==> src/rtl/dmem_pkg.sv <==
// Shared types and helpers for the dmem_responder data-memory slice.
// Size encoding, FSM state encoding, wait counter width and the
// alignment helpers used by the top level.
package dmem_pkg;

  localparam int WAIT_CW = 4;

  typedef enum logic [1:0] {
    SZ_WORD = 2'b00,
    SZ_HALF = 2'b01,
    SZ_BYTE = 2'b10,
    SZ_RSVD = 2'b11
  } size_e;

  typedef enum logic [1:0] {
    ST_IDLE = 2'b00,
    ST_WAIT = 2'b01,
    ST_RESP = 2'b10
  } state_e;

  // Clear the low address bits that a half/word access cannot use.
  function automatic logic [1:0] align_lo(input logic [1:0] sz, input logic [1:0] lo);
    case (sz)
      SZ_HALF: return {lo[1], 1'b0};
      SZ_BYTE: return lo;
      default: return 2'b00;
    endcase
  endfunction

  // True when the low address bits do not fit the access size.
  function automatic logic misaligned(input logic [1:0] sz, input logic [1:0] lo);
    case (sz)
      SZ_HALF: return lo[0];
      SZ_BYTE: return 1'b0;
      default: return (lo != 2'b00);
    endcase
  endfunction

endpackage

==> src/rtl/dmem_bytelane.sv <==
// Byte-lane steering for dmem_responder: write strobes and lane-replicated
// write data for stores, right-aligned zero-extended data for loads.
module dmem_bytelane
  import dmem_pkg::*;
(
  input  logic [1:0]  size,
  input  logic [1:0]  addr_lo,
  input  logic [31:0] wdata,
  input  logic [31:0] rword,
  output logic [3:0]  be,
  output logic [31:0] wlane,
  output logic [31:0] rdata
);

  // Decode strobes and align data from access size and byte offset.
  always_comb begin
    be    = 4'b1111;
    wlane = wdata;
    rdata = rword;
    case (size)
      SZ_HALF: begin
        be    = addr_lo[1] ? 4'b1100 : 4'b0011;
        wlane = {2{wdata[15:0]}};
        rdata = {16'h0000, (addr_lo[1] ? rword[31:16] : rword[15:0])};
      end
      SZ_BYTE: begin
        be    = 4'b0001 << addr_lo;
        wlane = {4{wdata[7:0]}};
        case (addr_lo)
          2'd0:    rdata = {24'h0, rword[7:0]};
          2'd1:    rdata = {24'h0, rword[15:8]};
          2'd2:    rdata = {24'h0, rword[23:16]};
          default: rdata = {24'h0, rword[31:24]};
        endcase
      end
      default: ;
    endcase
  end

endmodule

==> src/rtl/dmem_responder.sv <==
// Multi-cycle data-memory responder with a fixed number of wait states.
// Optional macro DMEM_MISALIGN_TRAP_EN: misaligned half/word accesses
// complete with err=1 and no side effect instead of being force-aligned.
//
// state   | meaning
// IDLE    | waiting for memread/memwrite, latches the request
// WAIT    | counting down wait states on the latched request
// RESP    | one-cycle ready pulse, readdata valid
module dmem_responder
  import dmem_pkg::*;
#(
  parameter int DEPTH = 64,
  parameter int WAIT  = 2
) (
  input  logic        clk,
  input  logic        reset,
  input  logic        memread,
  input  logic        memwrite,
  input  logic [1:0]  size,
  input  logic [31:0] addr,
  input  logic [31:0] writedata,
  output logic [31:0] readdata,
  output logic        ready,
  output logic        stall,
  output logic        err
);

  localparam int AW = (DEPTH > 1) ? $clog2(DEPTH) : 1;

  state_e               state_q, state_d;
  logic [WAIT_CW-1:0]   cnt_q, cnt_d;
  logic [31:0]          addr_q, wdata_q, readdata_q;
  logic [1:0]           size_q;
  logic                 store_q;
  logic                 latch_en, enter_resp;

  logic                 acc_live, acc_store, acc_mis, do_write;
  logic [31:0]          acc_addr, acc_wdata, load_val;
  logic [1:0]           acc_size, lane_lo;
  logic [AW-1:0]        idx;
  logic [3:0]           be;
  logic [31:0]          wlane, lane_rdata, mem_word;
  logic [31:0]          mem [DEPTH];
  logic                 unused_addr_hi;

  // Next-state logic; WAIT=0 skips straight to RESP.
  always_comb begin
    state_d    = state_q;
    cnt_d      = cnt_q;
    latch_en   = 1'b0;
    enter_resp = 1'b0;
    case (state_q)
      ST_IDLE: begin
        if (memread | memwrite) begin
          latch_en = 1'b1;
          if (WAIT == 0) begin
            state_d    = ST_RESP;
            enter_resp = 1'b1;
            cnt_d      = '0;
          end else begin
            state_d = ST_WAIT;
            cnt_d   = WAIT_CW'(WAIT);
          end
        end
      end
      ST_WAIT: begin
        if (cnt_q <= WAIT_CW'(1)) begin
          state_d    = ST_RESP;
          enter_resp = 1'b1;
          cnt_d      = '0;
        end else begin
          cnt_d = cnt_q - WAIT_CW'(1);
        end
      end
      ST_RESP: state_d = ST_IDLE;
      default: state_d = ST_IDLE;
    endcase
  end

  // State, counter and response registers.
  always_ff @(posedge clk or posedge reset) begin
    if (reset) begin
      state_q    <= ST_IDLE;
      cnt_q      <= '0;
      readdata_q <= '0;
    end else begin
      state_q <= state_d;
      cnt_q   <= cnt_d;
      if (enter_resp) readdata_q <= load_val;
    end
  end

  // Capture the request on acceptance; later input changes are ignored.
  always_ff @(posedge clk or posedge reset) begin
    if (reset) begin
      addr_q  <= '0;
      wdata_q <= '0;
      size_q  <= SZ_WORD;
      store_q <= 1'b0;
    end else if (latch_en) begin
      addr_q  <= addr;
      wdata_q <= writedata;
      size_q  <= size;
      store_q <= memwrite;
    end
  end

  // In IDLE the live inputs are used so WAIT=0 can respond without latching first.
  always_comb begin
    acc_live  = (state_q == ST_IDLE);
    acc_addr  = acc_live ? addr      : addr_q;
    acc_wdata = acc_live ? writedata : wdata_q;
    acc_size  = acc_live ? size      : size_q;
    acc_store = acc_live ? memwrite  : store_q;
  end

`ifdef DMEM_MISALIGN_TRAP_EN
  logic err_q;

  assign acc_mis = misaligned(acc_size, acc_addr[1:0]);
  assign lane_lo = acc_addr[1:0];

  // Misalignment flag captured alongside the response data.
  always_ff @(posedge clk or posedge reset) begin
    if (reset)           err_q <= 1'b0;
    else if (enter_resp) err_q <= acc_mis;
  end

  assign err = err_q & ready;
`else
  assign acc_mis = 1'b0;
  assign lane_lo = align_lo(acc_size, acc_addr[1:0]);
  assign err     = 1'b0;
`endif

  assign idx            = acc_addr[AW+1:2];
  assign unused_addr_hi = ^acc_addr[31:AW+2];
  assign mem_word       = mem[idx];

  dmem_bytelane u_bytelane (
    .size    (acc_size),
    .addr_lo (lane_lo),
    .wdata   (acc_wdata),
    .rword   (mem_word),
    .be      (be),
    .wlane   (wlane),
    .rdata   (lane_rdata)
  );

  assign load_val = (acc_store | acc_mis) ? 32'h0 : lane_rdata;
  assign do_write = enter_resp & acc_store & ~acc_mis & ~reset;

  // Data store, not reset; only the strobed lanes change on RESP entry.
  always_ff @(posedge clk) begin
    if (do_write) begin
      for (int i = 0; i < 4; i++) begin
        if (be[i]) mem[idx][8*i +: 8] <= wlane[8*i +: 8];
      end
    end
  end

  assign ready    = (state_q == ST_RESP);
  assign readdata = readdata_q;
  assign stall    = (memread | memwrite) & ~ready;

endmodule
==> config.mk <==
export PLATFORM = ihp-sg13g2
export DESIGN_NAME = dmem_responder
export DESIGN_NICKNAME = d
export VERILOG_FILES = /design/src/rtl/dmem_pkg.sv /design/src/rtl/dmem_bytelane.sv /design/src/rtl/dmem_responder.sv
export SDC_FILE = /design/constraint.sdc
export NUM_CORES = 2
export LEC_CHECK = 0
export ABC_AREA = 1
export BUFFER_PORTS_ARGS = -buffer_cell sg13g2_buf_2
export CAP_MARGIN = 5
export CORE_MARGIN = 20
export CORE_UTILIZATION = 45
export DETAILED_ROUTE_END_ITERATION = 8
export PLACE_DENSITY = 0.69
export SYNTH_ARGS = -nofsm -noshare
export SYNTH_HDL_FRONTEND = slang
export SYNTH_SLANG_ARGS = --single-unit
==> constraint.sdc <==
create_clock -name clk -period 5.1 [get_ports clk]
set_clock_uncertainty 0.15 [all_clocks]
set_input_delay 0.51 -clock clk [delete_from_list [all_inputs] [get_ports clk]]
set_output_delay 0.51 -clock clk [all_outputs]
set_load 0.05 [all_outputs]
== Word level (Yosys, flattened, before mapping) ==
Memory sizes are Yosys's and may differ from the RTL's.
Index checks and enable logic that the tools add are counted.
Operators by class
  $add $sub $neg: 1
  $lt $le $gt $ge: 1
  eq/ne operators: 8
  shift-type cells: 1
  multiplexer cells: 34
  bitwise logic cells: 6
  reductions and logical operators: 5
Operators by type and width (count)
  32-bit one-hot mux with 2 select lines: 2
  32-bit two-way mux: 2
  8-bit one-hot mux with 3 select lines: 1
  1-bit two-way mux: 17
  16-bit two-way mux: 1
  4-bit one-hot mux with 2 select lines: 2
  4-bit two-way mux: 3
  8-bit two-way mux: 1
  2-bit one-hot mux with 2 select lines: 2
  2-bit by 1-bit == test with 1-bit output, second input constant: 3
  2-bit == test, second input constant: 3
  2-bit two-way mux: 3
  4-bit by 1-bit <= comparator with 1-bit output, second input constant: 1
  2-bit zero test: 2
  2-bit AND reduction: 2
  1-bit by 2-bit << shifter with 4-bit output, first input constant: 1
  4-bit by 1-bit subtractor with 4-bit output, second input constant: 1
  1-bit bitwise AND: 3
  2-bit by 1-bit inequality test with 1-bit output, second input constant: 1
  2-bit inequality test, second input constant: 1
  1-bit inverter: 2
  2-bit nonzero test: 1
  1-bit OR: 1
Word-level totals
  flip-flop bits (word level): 81
  memory bits (writable): 2048
  output and inout port bits: 35
  logic and storage cells: 64
  memories: 1
Memory list
  mem: depth 64, width 32, read ports 1, clocked after memory_dff 0, write ports 1, RTL line dmem_responder.sv:43  | logic [31:0] mem [DEPTH];

== Depth between registers and ports, before layout ==
  depth after elaboration: 9
  gate-level depth with buffers: 24
  gate-level depth less buffers: 17

== By module ==
From an unflattened synthesis, not the netlist that was laid out.
Unflattened totals
  cells, all modules: 12786
  area total of the unflattened synthesis: 207266.0 µm²
By module, submodules not included
  dmem_responder: instances 1, cells each 12593, area an instance 205700.3 µm², sequential area each 104297.2 µm²
  dmem_bytelane: instances 1, cells each 193, area an instance 1565.7 µm², sequential area each 0.0 µm²

== Least setup slack after synthesis ==
Ideal clock, no wire load.
  path type: input to register
  start point: input size[1]
  end point: memory mem[15][23]
  setup time: 0.130 ns
  arrival time: 1.820 ns
  path slack: 3.000 ns
  cell stages on the path: 19
  path buffers: 7
  path through: nand2b_2 o21ai_1 inv_2 nor2_2 buf_8 nor2_2 buf_8 inv_4 nand2_2 inv_4 nand2_2 buf_8 a21oi_2 buf_16 buf_16 nand2_2 buf_4 buf_8 o21ai_1
Between the ends
  longest elaborated chain between the ends: 8
Ends and longest elaborated chain
  start, declared: RTL line dmem_responder.sv:19  | input logic [1:0] size,
  2-bit two-way mux (*): RTL line dmem_responder.sv:113  | acc_size = acc_live ? size : size_q;
  2-bit == test or 2-bit by 1-bit == test with 1-bit output (tied branches): RTL line dmem_pkg.sv:23, dmem_bytelane.sv:20
  2-bit one-hot mux with 2 select lines: RTL line dmem_pkg.sv:23  | case (sz)
  1-bit by 2-bit << shifter with 4-bit output or 4-bit two-way mux (tied branches): RTL line dmem_bytelane.sv:27, dmem_bytelane.sv:22
  4-bit one-hot mux with 2 select lines: RTL line dmem_bytelane.sv:20  | case (size)
  1-bit two-way mux: RTL line dmem_responder.sv:157  | if (be[i]) mem[idx][8*i +: 8] <= wlane[8*i +: 8];
  1-bit two-way mux: RTL line dmem_responder.sv:155  | if (do_write) begin
  1-bit two-way mux (not written as such): RTL line dmem_responder.sv:157
  end, declared: RTL line dmem_responder.sv:43
Every way passes the cells marked *; elsewhere a longest branch is shown, timed or not.

== Worst setup path after layout ==
  start point: register state_q[1]
  end point: memory mem[24][1]
Between the ends
  longest elaborated chain between the ends: 9
Ends and longest elaborated chain
  start, declared: RTL line dmem_responder.sv:30  | state_e state_q, state_d;
  start signal, assigned: RTL line dmem_responder.sv:87  | state_q <= state_d;
  2-bit zero test: RTL line dmem_responder.sv:110  | acc_live = (state_q == ST_IDLE);
  2-bit two-way mux: RTL line dmem_responder.sv:113
  2-bit == test or 2-bit by 1-bit == test with 1-bit output (tied branches): RTL line dmem_pkg.sv:23, dmem_bytelane.sv:20
  2-bit one-hot mux with 2 select lines: RTL line dmem_pkg.sv:23
  1-bit by 2-bit << shifter with 4-bit output or 4-bit two-way mux (tied branches): RTL line dmem_bytelane.sv:27, dmem_bytelane.sv:22
  4-bit one-hot mux with 2 select lines: RTL line dmem_bytelane.sv:20
  1-bit two-way mux: RTL line dmem_responder.sv:157
  1-bit two-way mux: RTL line dmem_responder.sv:155
  1-bit two-way mux (not written as such): RTL line dmem_responder.sv:157
Several ways; a longest one is shown, not always the timed one.

==> results.yml <==
setup_path:
  cp_cell_sequence: "nor2_2 -> buf_1 -> buf_1 -> buf_1 -> a21oi_2 -> inv_1 -> nand2_1 -> nor2_1 -> inv_1 -> nor2_2 -> nand2_2 -> buf_1 -> buf_1 -> o21ai_1"
  crit_type: "reg2reg"
  cp_num_buf_inv: 7
  worstPathRequired_ps: 5290
  cp-endpoint: "mem[24][1]$_DFFE_PP_"
  slowest_delay_ps: 920
  r2r-end: "mem[24][1]$_DFFE_PP_"
  timing.rr.start: "state_q[1]$_DFFE_PP0P_"
  r2r_setup_slack_ps: 610
  path_delay_family: "simple AND/OR/NAND/NOR gates"
  crit_path_end_kind: "flip-flop"
  worstPathArrival_ps: 4680
  startpoint: "state_q[1]$_DFFE_PP0P_"
  cp_max_fo: 9
  reg2reg_depth: 14
  cpMostUsedCell: "buf_1"
  slowest_stage: "nor2_1"
  crit_cells: 14
  crit_path_start_kind: "flip-flop"
clock_network:
  numCtsBuffers: 348
  post_cts_resized: 0
  postCtsSetupBuffers: 0
  cts.sinks: 2129
  clk_latency_ps: 480
  clk_pin_slew_ps: 20
  cts_tree: "done"
  cts_max_path_buffers: 4
  h-tree-depth: 6
  root_buffer: "buf_16"
sta:
  fanout_violations: 2
  period_share_pct: 88.1
  drv_slew: 0
  finalCriticalPeriod_ps: 4490
  setup_tns_ps: 0
  rsz0062_at_grt: "false"
  hold_viol_final: 0
  setup_viol: 0
  max-slew-margin-rel_pct: 36.2
  fmax_mhz: 223
  tightestPinTransition_ps: 1600
detailed_routing:
  detail-route-antenna-nets: 0
  drt-pass1-iter-count: 5
  via_per_inst: 5.90
  wire_per_inst_um: 31.6
  wl_um: 488000
  drtIter0Drc: 6107
  dr_total_vias: 91200
  drc: 0
yosys:
  yosys_warnings: 1
  yosysTopAreaCell: "dfrbpq_1"
  synth_seq_area_share_pct: 52.6
  post_synth_num_cell_types: 29
  synthCells: 12600
  yosysTopAreaCellShare_pct: 52.6
  ys_top_cells_by_area: "dfrbpq_1 (53%), nand2_1 (14%), o21ai_1 (13%)"
  synth-seq-cells: 2129
  syn_area_per_cell_um2: 15.7
  syn_area_um2: 198000
power_and_ir_drop:
  pwr-share-seq_pct: 43.7
  power.switching_mw: 20.3
  sw_frac_of_total_pct: 33.8
  p_int_mw: 39.8
  total_power_mw: 60.1
  combPwrFrac_pct: 29.0
  p_clk_share_pct: 27.2
  max-vdd-ir-drop_mv: 14.6
  p_leak_nw: 14400
  p_per_area_nw_per_um2: 270
die:
  initial_utilization_pct: 45.4
  core_area_um2: 436000
  tap_cells: 0
  dieHeight_um: 704
  die_w_um: 704
  die-area_um2: 495000
  io_pins: 105
  rows: 174
global_route:
  track_usage_pct: 12.3
  use_metal4_pct: 0.751
  grt_pass1_wl_um: 693000
  antenna_found_initial: 3
  gr-usage-metal2_pct: 27.3
  grt_max_degree: 17
  use_metal3_pct: 21.4
  grt_pass1_vias: 86900
  gr-total-overflow: 0
  grt.busiest_layer: "Metal2"
place:
  port_buffers: 79
  dpl.hpwl_um: 371000
  place_congestion: 0.504
layout:
  area_growth_pct: 12.5
  final_nets: 15500
  drive_above_1_share_pct: 5.61
  num-fill-cells: 25000
job:
  cap_violations: 0
run_status:
  status: "complete, but fails checks"
  violations: "fanout limit"
min_path:
  hold_class: "reg2reg"
-- cells in the mapped netlist --
library cell,instances
nand2_2,225
inv_2,8
nand3_1,774
nor2_2,78
buf_16,35
tielo,1
and2_1,9
inv_4,4
buf_1,210
mux2_1,4
dfrbpq_1,2129
buf_8,368
buf_2,82
nor2_1,635
nand2b_2,1
tiehi,1
nand2_1,3911
inv_1,715
nor3_1,12
buf_4,517
a21oi_1,65
o21ai_1,2770
nor2b_1,14
inv_8,1
nand2b_1,2
a22oi_1,14
nor3_2,3
a21oi_2,7
a21o_1,8
-- cells in the final DEF (no fill, tap or decap), types with 3 or more instances in the layout --
cell           Yosys  layout
nor2_1           635     635
nor2b_1           14      14
buf_2             82     138
a21oi_2            7       7
nand2_2          225     225
buf_8            368       8
inv_2              8       8
antennanp          0       3
mux2_1             4       4
nor3_1            12      12
buf_4            517      11
buf_16            35     382
a21o_1             8       8
nor3_2             3       3
a21oi_1           65      65
buf_1            210    1421
inv_1            715     716
dfrbpq_1        2129    2129
o21ai_1         2770    2770
inv_4              4       4
and2_1             9       9
a22oi_1           14      14
nand3_1          774     774
dlygate4sd3_1      0      44
nor2_2            78      78
nand2_1         3911    3911
tiehi              1    2048
-- worst register-to-register path, stage by stage (launching register included) --
cell	delay, ps
dfrbpq_1	230
nor2_2	170
buf_1	210
buf_1	150
buf_1	170
a21oi_2	170
inv_1	80
nand2_1	80
nor2_1	920
inv_1	610
nor2_2	650
nand2_2	320
buf_1	180
buf_1	170
o21ai_1	120
-- power groups by stage --
| stage | Sequential, mW | Clock (mW) | Combinational (mW) |
|---|---|---|---|
| final | 26.3 | 16.4 | 17.5 |
| after global routing | 26.4 | 16.9 | 18.8 |
| after CTS | 26.3 | 16.3 | 17.2 |
| after detailed placement | 26.5 | 0 | 17.0 |
| after global placement | 26.4 | 0 | 17.0 |
| after floorplan | 26.3 | 0 | 10.9 |
-- kinds of logic after synthesis --
kind of cell,share of synthesized area (%)
compound gates,13.2
simple gates,22.1
flops,52.6
mux,0.0366
buf+inv,12.1
other cells,0.00732
-- sequential cells by signal (all words and copies together), names as in the netlist --
register and flops:
mem 2048, readdata 32, wdata_q 32, store_q 1
addr_q 8, size_q 2, state_q 2, cnt_q 4
-- worst min path at each step --
stage / endpoint / start / cells past startpoint
final: mem[3][9]$_DFFE_PP_ / mem[3][9]$_DFFE_PP_ / 2
after floorplan: cnt_q[3]$_DFFE_PP0P_ / cnt_q[3]$_DFFE_PP0P_ / 2
after CTS: store_q$_DFFE_PP0P_ / memread / 4
after global routing: store_q$_DFFE_PP0P_ / memread / 4
after global placement: mem[28][28]$_DFFE_PP_ / mem[28][28]$_DFFE_PP_ / 2
after detailed placement: mem[42][29]$_DFFE_PP_ / mem[42][29]$_DFFE_PP_ / 2
-- metrics by stage --
step	hold slack [ps]	setup slack (ps)	std cells	cell area [µm²]	utilization [%]
after detailed placement	131	794	15000	205000	47.0
after global routing	59.7	462	15400	223000	51.1
after global placement	126	836	15000	205000	47.0
after CTS	26.0	771	15400	223000	51.1
final	135	608	15400	223000	51.1
after floorplan	112	2830	14700	213000	-
-- what timing repair did --
action | in CTS | in global routing
hold buffers | 44 | 0
endpoints found under the setup margin | 0 | 0
endpoints found under the hold margin | 42 | 0
-- per-layer routing --
layer / share of wire (%) / wire length, µm / vias up
Metal1: - / - / 45600
Metal2: 45 / 222000 / 42100
Metal3: 47 / 232000 / 3320
Metal4: 6.6 / 32100 / 127
Metal5: 0.53 / 2590 / -
-- layout make-up --
class / instances / area (µm²) / share of cell area, %
multi-input cells: 8532 / 69900 / 31.3
diodes: 3 / 16.3 / 0.00732
clock inverters: 1 / 5.44 / 0.00244
flip-flops and latches: 2129 / 104000 / 46.8
tie cells: 2049 / 14900 / 6.67
repair buffers: 1622 / 12600 / 5.66
inverters: 728 / 4010 / 1.80
clock buffers: 382 / 17300 / 7.77
(Power assumes the default switching activity.)
